File: src/rtl/std_gray_count_receiver.sv
// Purpose: reader end of a Gray-coded counter crossing into this clock domain; decodes it to binary and reports the step delta.
// Latency: SYNC_STAGES edges from i_gray to o_gray, then one more edge to o_count/o_delta/o_changed/o_error.
// Backpressure: none; a new sample is taken every cycle. Optional checker: define STD_GRAY_COUNT_RECEIVER_CHECK_EN.
module std_gray_count_receiver #(
    parameter int                 WIDTH         = 2,
    parameter int                 SYNC_STAGES   = 2,
    parameter logic [WIDTH-1:0]   INITIAL_COUNT = '0
) (
    input  logic             i_clk,
    input  logic             i_rst,
    input  logic             i_clear,
    input  logic [WIDTH-1:0] i_gray,
    output logic [WIDTH-1:0] o_gray,
    output logic [WIDTH-1:0] o_count,
    output logic [WIDTH-1:0] o_delta,
    output logic             o_changed,
    output logic             o_error
);

    // Gray form of the reset count, so the chain and o_count agree after reset
    localparam logic [WIDTH-1:0] INIT_GRAY = INITIAL_COUNT ^ (INITIAL_COUNT >> 1);

    logic [WIDTH-1:0] sync_q [SYNC_STAGES];
    logic [WIDTH-1:0] dec_bin;
    logic [WIDTH-1:0] delta_nxt;
    logic [WIDTH-1:0] count_q;
    logic [WIDTH-1:0] delta_q;
    logic             changed_q;

    // Synchronizer chain: first stage takes the asynchronous input, later stages shift it along
    always_ff @(posedge i_clk) begin
        if (i_rst) begin
            for (int k = 0; k < SYNC_STAGES; k++) begin
                sync_q[k] <= INIT_GRAY;
            end
        end else begin
            sync_q[0] <= i_gray;
            for (int k = 1; k < SYNC_STAGES; k++) begin
                sync_q[k] <= sync_q[k-1];
            end
        end
    end

    assign o_gray = sync_q[SYNC_STAGES-1];

    // Gray to binary: each binary bit is the XOR of all Gray bits at and above it
    always_comb begin
        dec_bin = '0;
        for (int i = 0; i < WIDTH; i++) begin
            dec_bin[i] = ^(o_gray >> i);
        end
    end

    // Modulo-2^WIDTH difference handles wrap-around in both directions
    assign delta_nxt = dec_bin - count_q;

    // Registered count, delta and change pulse; clear realigns without reporting a step
    always_ff @(posedge i_clk) begin
        if (i_rst) begin
            count_q   <= INITIAL_COUNT;
            delta_q   <= '0;
            changed_q <= 1'b0;
        end else if (i_clear) begin
            count_q   <= dec_bin;
            delta_q   <= '0;
            changed_q <= 1'b0;
        end else begin
            count_q   <= dec_bin;
            delta_q   <= delta_nxt;
            changed_q <= (delta_nxt != '0);
        end
    end

    assign o_count   = count_q;
    assign o_delta   = delta_q;
    assign o_changed = changed_q;

`ifdef STD_GRAY_COUNT_RECEIVER_CHECK_EN
    logic [WIDTH-1:0] prev_gray_q;
    logic [WIDTH-1:0] gray_diff;
    logic             multi_bit;
    logic             error_q;

    // More than one bit set in the diff means the remote side skipped a Gray step
    assign gray_diff = o_gray ^ prev_gray_q;
    assign multi_bit = (gray_diff & (gray_diff - WIDTH'(1))) != '0;

    // Previous synchronized sample and the registered error pulse
    always_ff @(posedge i_clk) begin
        if (i_rst) begin
            prev_gray_q <= INIT_GRAY;
            error_q     <= 1'b0;
        end else begin
            prev_gray_q <= o_gray;
            error_q     <= i_clear ? 1'b0 : multi_bit;
        end
    end

    assign o_error = error_q;
`else
    assign o_error = 1'b0;
`endif

endmodule

File: config.mk
export PLATFORM = asap7
export DESIGN_NAME = std_gray_count_receiver
export DESIGN_NICKNAME = d
export VERILOG_FILES = /design/src/rtl/std_gray_count_receiver.sv
export SDC_FILE = /design/constraint.sdc
export NUM_CORES = 1
export LEC_CHECK = 0
export BUFFER_PORTS_ARGS = -buffer_cell BUFx2_ASAP7_75t_R
export CORE_AREA = 1 1 5.1 5.3
export CORNER = TC
export CTS_CLUSTER_SIZE = 25
export DETAILED_ROUTE_END_ITERATION = 10
export DIE_AREA = 0 0 6.1 6.3
export SLEW_MARGIN = 20
export SYNTH_ARGS = -nofsm -noshare
export SYNTH_HDL_FRONTEND = slang
export SYNTH_SLANG_ARGS = --single-unit
File: constraint.sdc
# times in ps, capacitances in fF
create_clock -name i_clk -period 510 [get_ports i_clk]
set_input_delay 102 -clock i_clk [delete_from_list [all_inputs] [get_ports i_clk]]
set_output_delay 102 -clock i_clk [all_outputs]
set_load 1 [all_outputs]
==> impl_metrics.json, run 1 <==
{
  "tightest_slew_ps": 63.3,
  "ant_nets": 0,
  "crit_slowest_cell": "DFFHQNx1",
  "vias_per_cell": 3.66,
  "path_buf_inv": 2,
  "num_antenna_cells": 0,
  "synth_top_cell_area_share_pct": 48.3,
  "area_growth_pct": 29.5,
  "syn_inst": 41,
  "final_layout_size_suffix_gt1_share_pct": 46.2,
  "die_y_um": 6.30,
  "place_hpwl_um": 55.4,
  "p_sw_mw": 0.00979,
  "rows": 15,
  "ctsHoldBuffers": 0,
  "finish.utilization_pct": 42.9,
  "place_inst": 78,
  "use_m3_pct": 4.07,
  "cp_cell_sequence": "INVx2 -> BUFx2",
  "p_per_area_mw_per_mm2": 6030,
  "synthTopCellsByCount": "DFFHQNx1, INVx1, AND2x2, NOR2x1, BUFx2",
  "r2r_start": "sync_q[0][2]$_SDFF_PP0_",
  "core_sq_um": 16.4,
  "drc": 0,
  "startpoint": "sync_q[0][3]$_SDFF_PP0_",
  "post-route-period-util_pct": 50.8,
  "synth_area_sq_um": 5.44,
  "setup_viol": 0,
  "tns_ps": 0,
  "status": "completed",
  "avgSynthCellArea_sq_um": 0.133,
  "htree_levels": 1,
  "hp-class": "reg -> reg",
  "hold_path.startpoint": "sync_q[0][1]$_SDFF_PP0_",
  "synth_cell_types": 14,
  "routabilityCongestion": 0.467,
  "worst_setup_path_start_kind": "flop",
  "avgRoutedWirePerCell_um": 0.756,
  "leakage_nw": 5.49,
  "seqPwrFrac_pct": 53.6,
  "setup_slack_ps": 251,
  "synthFlopType": "DFFHQNx1",
  "slowest_delay_ps": 77,
  "synth_seq_area_share_pct": 48.3,
  "m2_usage_pct": 3.40,
  "crit_required_ps": 408,
  "yosysWarnings": 1,
  "cp_top_family": "flip-flops",
  "cts_tree": "done",
  "worstPathArrival_ps": 157,
  "vias": 300,
  "hold_viol": 0,
  "first_global_vias": 286,
  "ios": 13,
  "p_comb_share_pct": 11.4,
  "fin_nets": 58,
  "rsz0062_at_grt": "false",
  "dieArea_sq_um": 38.4,
  "cts_buffer_depth": 2,
  "grtUsagem4_pct": 3.56,
  "fin_cells": 82,
  "fp.dieW_um": 6.10,
  "setup.worst_path.end_class": "output pin",
  "clock.fmax_mhz": 3860,
  "peakVddDrop_mv": 1.50,
  "grt_max_degree": 7,
  "final-seq-area_sq_um": 2.62,
  "cts.clk_slew.worst_paths_ps": 17,
  "critPathMaxFanout": 6,
  "synth_seq_cells": 9,
  "ctsResizeCount": 0,
  "fin_crit_ps": 259,
  "clock_skew_ps": 2.27,
  "async_reset_ff_share_pct": 0,
  "cts.sinks": 9,
  "synth.most_common_cell": "DFFHQNx1",
  "cts_post_setup_buffers_inserted": 0,
  "switching_share_pct": 23.1,
  "placement.io_buffers": 11,
  "max_slew_margin_pct": 80.2,
  "dp_slack_ps": 294,
  "yosysTopAreaCell": "DFFHQNx1",
  "multi_input_area_sq_um": 2.04,
  "grt.overflow.total": 0,
  "fill_cells": 98,
  "syn-num-nets": 46,
  "routed_wl_um": 62,
  "worstSetupPathType": "reg -> out",
  "cts_buffers": 3,
  "cts-root-buf": "BUFx2",
  "slew_violations": 0,
  "p_clk_share_pct": 35.0,
  "insertion_delay_ps": 38,
  "cap_violations": 0,
  "synth_area_leaders": "DFFHQNx1, AND2x2, NOR2x1",
  "start_util_pct": 33.2,
  "grt_first_pass_wirelength_um": 107,
  "track_usage_pct": 2.41,
  "drtPass1Iterations": 1,
  "drt_iter0_drc": 0,
  "internal-power_mw": 0.0327,
  "grt.busiest_layer": "M3"
}
==> registers in the layout (all words and copies together), names as in the netlist <==
register   flops
o_changed      1
o_count        2
o_delta        2
sync_q         4
==> metal layers <==
layer  vias up  wire, um
M7           -         0
M2         141        19
M5           0         3
M4           9        11
M1         134         -
M3          16        28
M6           0         0
==> metrics by stage <==
step	cell area, sq um	power, mW	hold WS (ps)
after floorplan	5.44	0.0272	47.7
after detailed placement	6.75	0.0284	49.0
after CTS	7.04	0.0428	48.8
after global placement	6.75	0.0283	48.8
final	7.04	0.0424	48.6
after global routing	7.04	0.0437	51.1
==> worst paths after layout <==
check        slack (ps)  depth (start not counted)                 endpoint
max                 251                          2                o_gray[1]
min                  49                          1  sync_q[0][3]$_SDFF_PP0_
max reg2reg         338                          3     o_changed$_SDFF_PP0_
min reg2reg          49                          1  sync_q[0][3]$_SDFF_PP0_
==> layout by cell type (no fill, tap or decap) <==
cell type / synthesis / routed
AND2x2: 5 / 5
AND3x2: 2 / 2
BUFx2: 3 / 15
DFFHQNx1: 9 / 9
INVx1: 7 / 7
INVx2: 1 / 1
NAND3x1: 1 / 1
NOR2x1: 5 / 5
OAI21x1: 1 / 1
OR3x1: 2 / 2
TIELOx1: 1 / 1
XNOR2x1: 2 / 2
XOR2x2: 1 / 1
==> layout make-up <==
| cell class | instances | share of cell area, % |
|---|---|---|
| Tap cell | 30 | 12.4 |
| Tie cell | 1 | 0.621 |
| Timing Repair Buffer | 11 | 11.4 |
| Clock buffer | 4 | 4.14 |
| Inverter | 8 | 5.18 |
| Multi-Input combinational cell | 19 | 29.0 |
| Sequential cell | 9 | 37.3 |
==> worst reg2reg max path, delay by kind of cell (launching register included) <==
kind	cells	stage delay, ps
DFF	1	69
and+or+nand+nor	2	54
xor gates and xnor gates	1	38
==> power groups by stage <==
stage                     registers [mW]  logic (mW)  clock network, mW
after floorplan                   0.0232     0.00396                  0
after global placement            0.0235     0.00487                  0
after detailed placement          0.0235     0.00492                  0
after CTS                         0.0228     0.00493             0.0151
after global routing              0.0228     0.00511             0.0157
final                             0.0228     0.00485             0.0148
==> kinds of logic (layout without fill, tap and decap cells) <==
kind of cell    Yosys count  count (layout)  share of synthesized area, %
buf+inv                  12              23                          13.4
flops                     9               9                          48.3
other cells               1               1                         0.804
simple gates             15              15                          26.0
compound gates            1               1                          2.14
xor+xnor                  3               3                          9.38
Power figures use the tool's default switching activity.
==> run 2: changes to the inputs <==
clock period = 245 ps   (was 510 ps; I/O delays follow)
==> run 2 against run 1 <==
Clock-buffer cell count is the same. Utilization is the same. First-iteration DRC count is the same. Clock skew shrank 0.23 ps. Non-clock buffer count is the same. Clock power grew 110%. Final cell count is the same. Die area is the same. Setup slack lost 210 ps. Via count grew 3.3%. Register-to-register slack lost 260 ps. Largest cell class unchanged.
==> impl_metrics.json, run 2 (synthesis gave the netlist of run 1 again) <==
{
  "num_antenna_cells": 0,
  "clock.fmax_mhz": 4840,
  "rows": 15,
  "area_growth_pct": 29.5,
  "grt_max_degree": 7,
  "cts.sinks": 9,
  "hold_viol": 0,
  "start_util_pct": 33.2,
  "p_per_area_mw_per_mm2": 12600,
  "worstSetupPathType": "reg -> out",
  "r2r_cells": 3,
  "fin_crit_ps": 207,
  "tns_ps": 0,
  "drc": 0,
  "place_inst": 78,
  "peakVddDrop_mv": 3.12,
  "stdcell_area_sq_um": 7.04,
  "dieArea_sq_um": 38.4,
  "fp.dieW_um": 6.10,
  "slew_violations": 0,
  "leakage_nw": 5.49,
  "post-route-period-util_pct": 84.4,
  "tightest_slew_ps": 63.3,
  "ctsHoldBuffers": 0,
  "ant_nets": 0,
  "whs_path_depth": 2,
  "clock_skew_ps": 2.04,
  "fin_nets": 58,
  "placement.io_buffers": 11,
  "drt_iter0_drc": 0,
  "place_hpwl_um": 56.5,
  "setup_viol": 0,
  "routabilityCongestion": 0.461,
  "worst_setup_path_start_kind": "flop",
  "max_slew_margin_pct": 80.2,
  "die_y_um": 6.30,
  "holdWs_ps": 28.2,
  "first_global_vias": 317,
  "status": "completed",
  "insertion_delay_ps": 38,
  "cts_buffers": 3,
  "avgRoutedWirePerCell_um": 0.756,
  "cts_buffer_depth": 2,
  "grt.overflow.total": 0,
  "routed_wl_um": 62,
  "track_usage_pct": 2.47,
  "regMostFlops": "sync_q",
  "ios": 13,
  "layout_common_cells": "BUFx2, DFFHQNx1, INVx1, NOR2x1, AND2x2",
  "worstPathArrival_ps": 158,
  "ctsResizeCount": 0,
  "grt_first_pass_wirelength_um": 111,
  "final_common_cell": "BUFx2",
  "cap_violations": 0,
  "largest_register_ffs": 4,
  "setup.worst_path.end_class": "output pin",
  "drtPass1Iterations": 1,
  "cts_post_setup_buffers_inserted": 0,
  "cts-root-buf": "BUFx2",
  "place_area_sq_um": 6.75,
  "core_sq_um": 16.4,
  "rsz0062_at_grt": "false",
  "hp-class": "in -> reg",
  "vias_per_cell": 3.78,
  "critPathMaxFanout": 6,
  "crit_required_ps": 196,
  "fin_cells": 82,
  "cts_tree": "done",
  "htree_levels": 1,
  "vias": 310,
  "cts.clk_slew.worst_paths_ps": 17,
  "final_layout_size_suffix_gt1_share_pct": 46.2
}
-- run 2: power breakdown --
group	switching (mW)	internal [mW]
Combinational	0.00423	0.00587
Clock	0.0145	0.0165
Sequential	0.00175	0.0456
-- run 2: stage by stage --
stage / worst slack, ps / utilization [%] / total power [mW]
after floorplan: 74.9 / - / 0.0566
after global placement: 72.7 / 41.2 / 0.0590
after detailed placement: 71.3 / 41.2 / 0.0591
after CTS: 36.1 / 42.9 / 0.0891
after global routing: 31.2 / 42.9 / 0.0909
final: 38.3 / 42.9 / 0.0885
-- run 2: routing by layer --
metal  global-route usage [%]  vias to the layer above  wire length, um
M2                       3.30                      151               16
M7                          0                        -                0
M6                          0                        0                0
M5                      0.979                        0                3
M4                       3.90                        7               13
M1                          -                      132                -
M3                       4.31                       20               29
-- run 2: layout make-up --
class / count / area (sq um)
Sequential cell: 9 / 2.62
Clock buffer: 4 / 0.292
Inverter: 8 / 0.365
Tie cell: 1 / 0.0437
Multi-Input combinational cell: 19 / 2.04
Fill cell: 96 / 9.36
Timing Repair Buffer: 11 / 0.802
Tap cell: 30 / 0.875
-- run 2: worst max-delay path, cell delays in order (launching register included) --
cell and delay (ps):
DFFHQNx1 78, INVx2 18, BUFx2 24
-- run 2: worst paths after layout --
| check | from | endpoint | slack, ps |
|---|---|---|---|
| setup / recovery | sync_q[0][3]$_SDFF_PP0_ | o_gray[1] | 38 |
| hold / removal | i_rst | sync_q[0][3]$_SDFF_PP0_ | 28 |
| setup reg to reg | sync_q[0][2]$_SDFF_PP0_ | o_changed$_SDFF_PP0_ | 75 |
| hold reg to reg | sync_q[0][1]$_SDFF_PP0_ | sync_q[0][3]$_SDFF_PP0_ | 46 |
==> run 3: changes to the inputs <==
clock period = 190 ps   (was 245 ps; I/O delays follow)
==> run 3 against run 2 <==
Combinational power is 68% higher. Critical endpoint unchanged. First-iteration DRC count is 2 higher. Power is 34% higher. Die area stayed put. Critical path type unchanged. Sequential power is 27% higher.
==> impl_metrics.json, run 3 (synthesis gave the netlist of run 1 again) <==
{
  "regMostFlops": "sync_q",
  "worstSetupPathType": "reg -> out",
  "r2r_start": "o_count[0]$_SDFF_PP0_",
  "worst-r2r-setup-slack_ps": 20,
  "drc": 0,
  "critPathMaxFanout": 3,
  "area_growth_pct": 44.0,
  "ios": 13,
  "num_antenna_cells": 0,
  "holdWs_ps": 15.4,
  "hold_viol": 0,
  "largest_register_ffs": 4,
  "hp-class": "in -> reg",
  "cts_buffers": 3,
  "dieArea_sq_um": 38.4,
  "place_area_sq_um": 6.93,
  "peakVddDrop_mv": 3.28,
  "cts.sinks": 9,
  "first_global_vias": 332,
  "cp_cell_sequence": "BUFx3 -> INVx3 -> BUFx6f",
  "htree_levels": 1,
  "cts-root-buf": "BUFx2",
  "core_sq_um": 16.4,
  "cts.clk_slew.worst_paths_ps": 19,
  "place_hpwl_um": 60,
  "post-route-period-util_pct": 97.3,
  "routabilityCongestion": 0.466,
  "final_common_cell": "BUFx2",
  "cts_buffer_depth": 2,
  "status": "completed",
  "multi_input_area_sq_um": 2.04,
  "clock.fmax_mhz": 5410,
  "cts_tree": "done",
  "p_sw_mw": 0.0283,
  "grt_max_degree": 6,
  "whs_path_depth": 2,
  "switching_share_pct": 23.9,
  "rsz0062_at_grt": "true",
  "hold-path-endpoint": "sync_q[0][3]$_SDFF_PP0_",
  "drtPass1Iterations": 2,
  "rows": 15,
  "cap_violations": 0,
  "timing.rr.end": "o_changed$_SDFF_PP0_",
  "routed_wl_um": 74,
  "p_clk_share_pct": 34.8,
  "hold_path.startpoint": "i_rst",
  "slowest_delay_ps": 54,
  "die_y_um": 6.30,
  "clock_skew_ps": 2.54,
  "grt.overflow.total": 0,
  "final_layout_size_suffix_gt1_share_pct": 53.3,
  "internal-power_mw": 0.0900,
  "setup.worst_path.end_class": "output pin",
  "ant_nets": 0,
  "r2r_cells": 3,
  "setup_viol": 0,
  "slew_violations": 0,
  "max_slew_margin_pct": 85.3,
  "seqPwrFrac_pct": 50.8,
  "fp.dieW_um": 6.10,
  "track_usage_pct": 2.66,
  "fin_cells": 90,
  "crit_required_ps": 152,
  "vias": 338,
  "fin_nets": 66,
  "tightest_slew_ps": 47.1,
  "worstPathArrival_ps": 147,
  "leakage_nw": 7.09,
  "p_comb_share_pct": 14.4,
  "start_util_pct": 33.2,
  "place_inst": 80,
  "drt_iter0_drc": 2,
  "placement.io_buffers": 11,
  "grt_first_pass_wirelength_um": 119,
  "worst_setup_path_start_kind": "flop",
  "fill_cells": 103,
  "final-seq-area_sq_um": 2.62,
  "stdcell_area_sq_um": 7.83,
  "layout_common_cells": "BUFx2, DFFHQNx1, BUFx3, INVx1",
  "tns_ps": 0,
  "fin_crit_ps": 185,
  "avgRoutedWirePerCell_um": 0.822,
  "vias_per_cell": 3.76,
  "p_per_area_mw_per_mm2": 15100,
  "crit_slowest_cell": "DFFHQNx1",
  "insertion_delay_ps": 39,
  "ctsHoldBuffers": 0
}
-- run 3: cell type report --
cell class | count | area share, %
Inverter | 8 | 4.84
Sequential cell | 9 | 33.5
Tap cell | 30 | 11.2
Multi-Input combinational cell | 19 | 26.1
Tie cell | 1 | 0.559
Clock buffer | 4 | 3.72
Timing Repair Buffer | 19 | 20.1
-- run 3: stage by stage --
stage	power (mW)	setup WS, ps	utilization (%)
after floorplan	0.0730	19.9	-
after global placement	0.0767	18.8	42.2
after detailed placement	0.0769	16.8	42.2
after CTS	0.117	1.82	45.1
after global routing	0.122	-0.564	47.7
final	0.118	5.18	47.7
-- run 3: worst max-delay path by stage --
stage                            start  slack (ps)              endpoint  cells past startpoint
6_report       sync_q[0][3]$_SDFF_PP0_           5             o_gray[1]                      3
3_3_place_gp     o_count[0]$_SDFF_PP0_          19  o_changed$_SDFF_PP0_                      3
2_1_floorplan  sync_q[0][2]$_SDFF_PP0_          20  o_changed$_SDFF_PP0_                      3
5_1_grt        sync_q[0][3]$_SDFF_PP0_        -0.6             o_gray[1]                      3
3_5_place_dp     o_count[0]$_SDFF_PP0_          17  o_changed$_SDFF_PP0_                      3
4_1_cts        sync_q[0][3]$_SDFF_PP0_           2             o_gray[1]                      3
-- run 3: per-layer routing --
metal	routed length (um)	global-route usage (%)	vias up
M4	11	3.21	10
M5	5	2.29	0
M3	34	4.39	18
M6	0	0	0
M2	22	3.61	161
M7	0	0	-
M1	-	-	149
-- run 3: power groups by stage --
stage	Sequential (mW)	Clock (mW)	Combinational, mW
global route	0.0602	0.0439	0.0178
CTS	0.0603	0.0415	0.0154
global placement	0.0625	0	0.0142
detailed placement	0.0625	0	0.0143
finish	0.0602	0.0412	0.0170
floorplan	0.0624	0	0.0106
-- run 3: worst max-delay path: cells and delay by family, from the launching register on --
family,cells,cell delay [ps]
flip-flops,1,54
buffers and inverters,3,53
-- run 3: repair_timing --
action                     CTS  global route
resized for setup            0             3
setup endpoints to repair    2             3
setup buffers                2             4
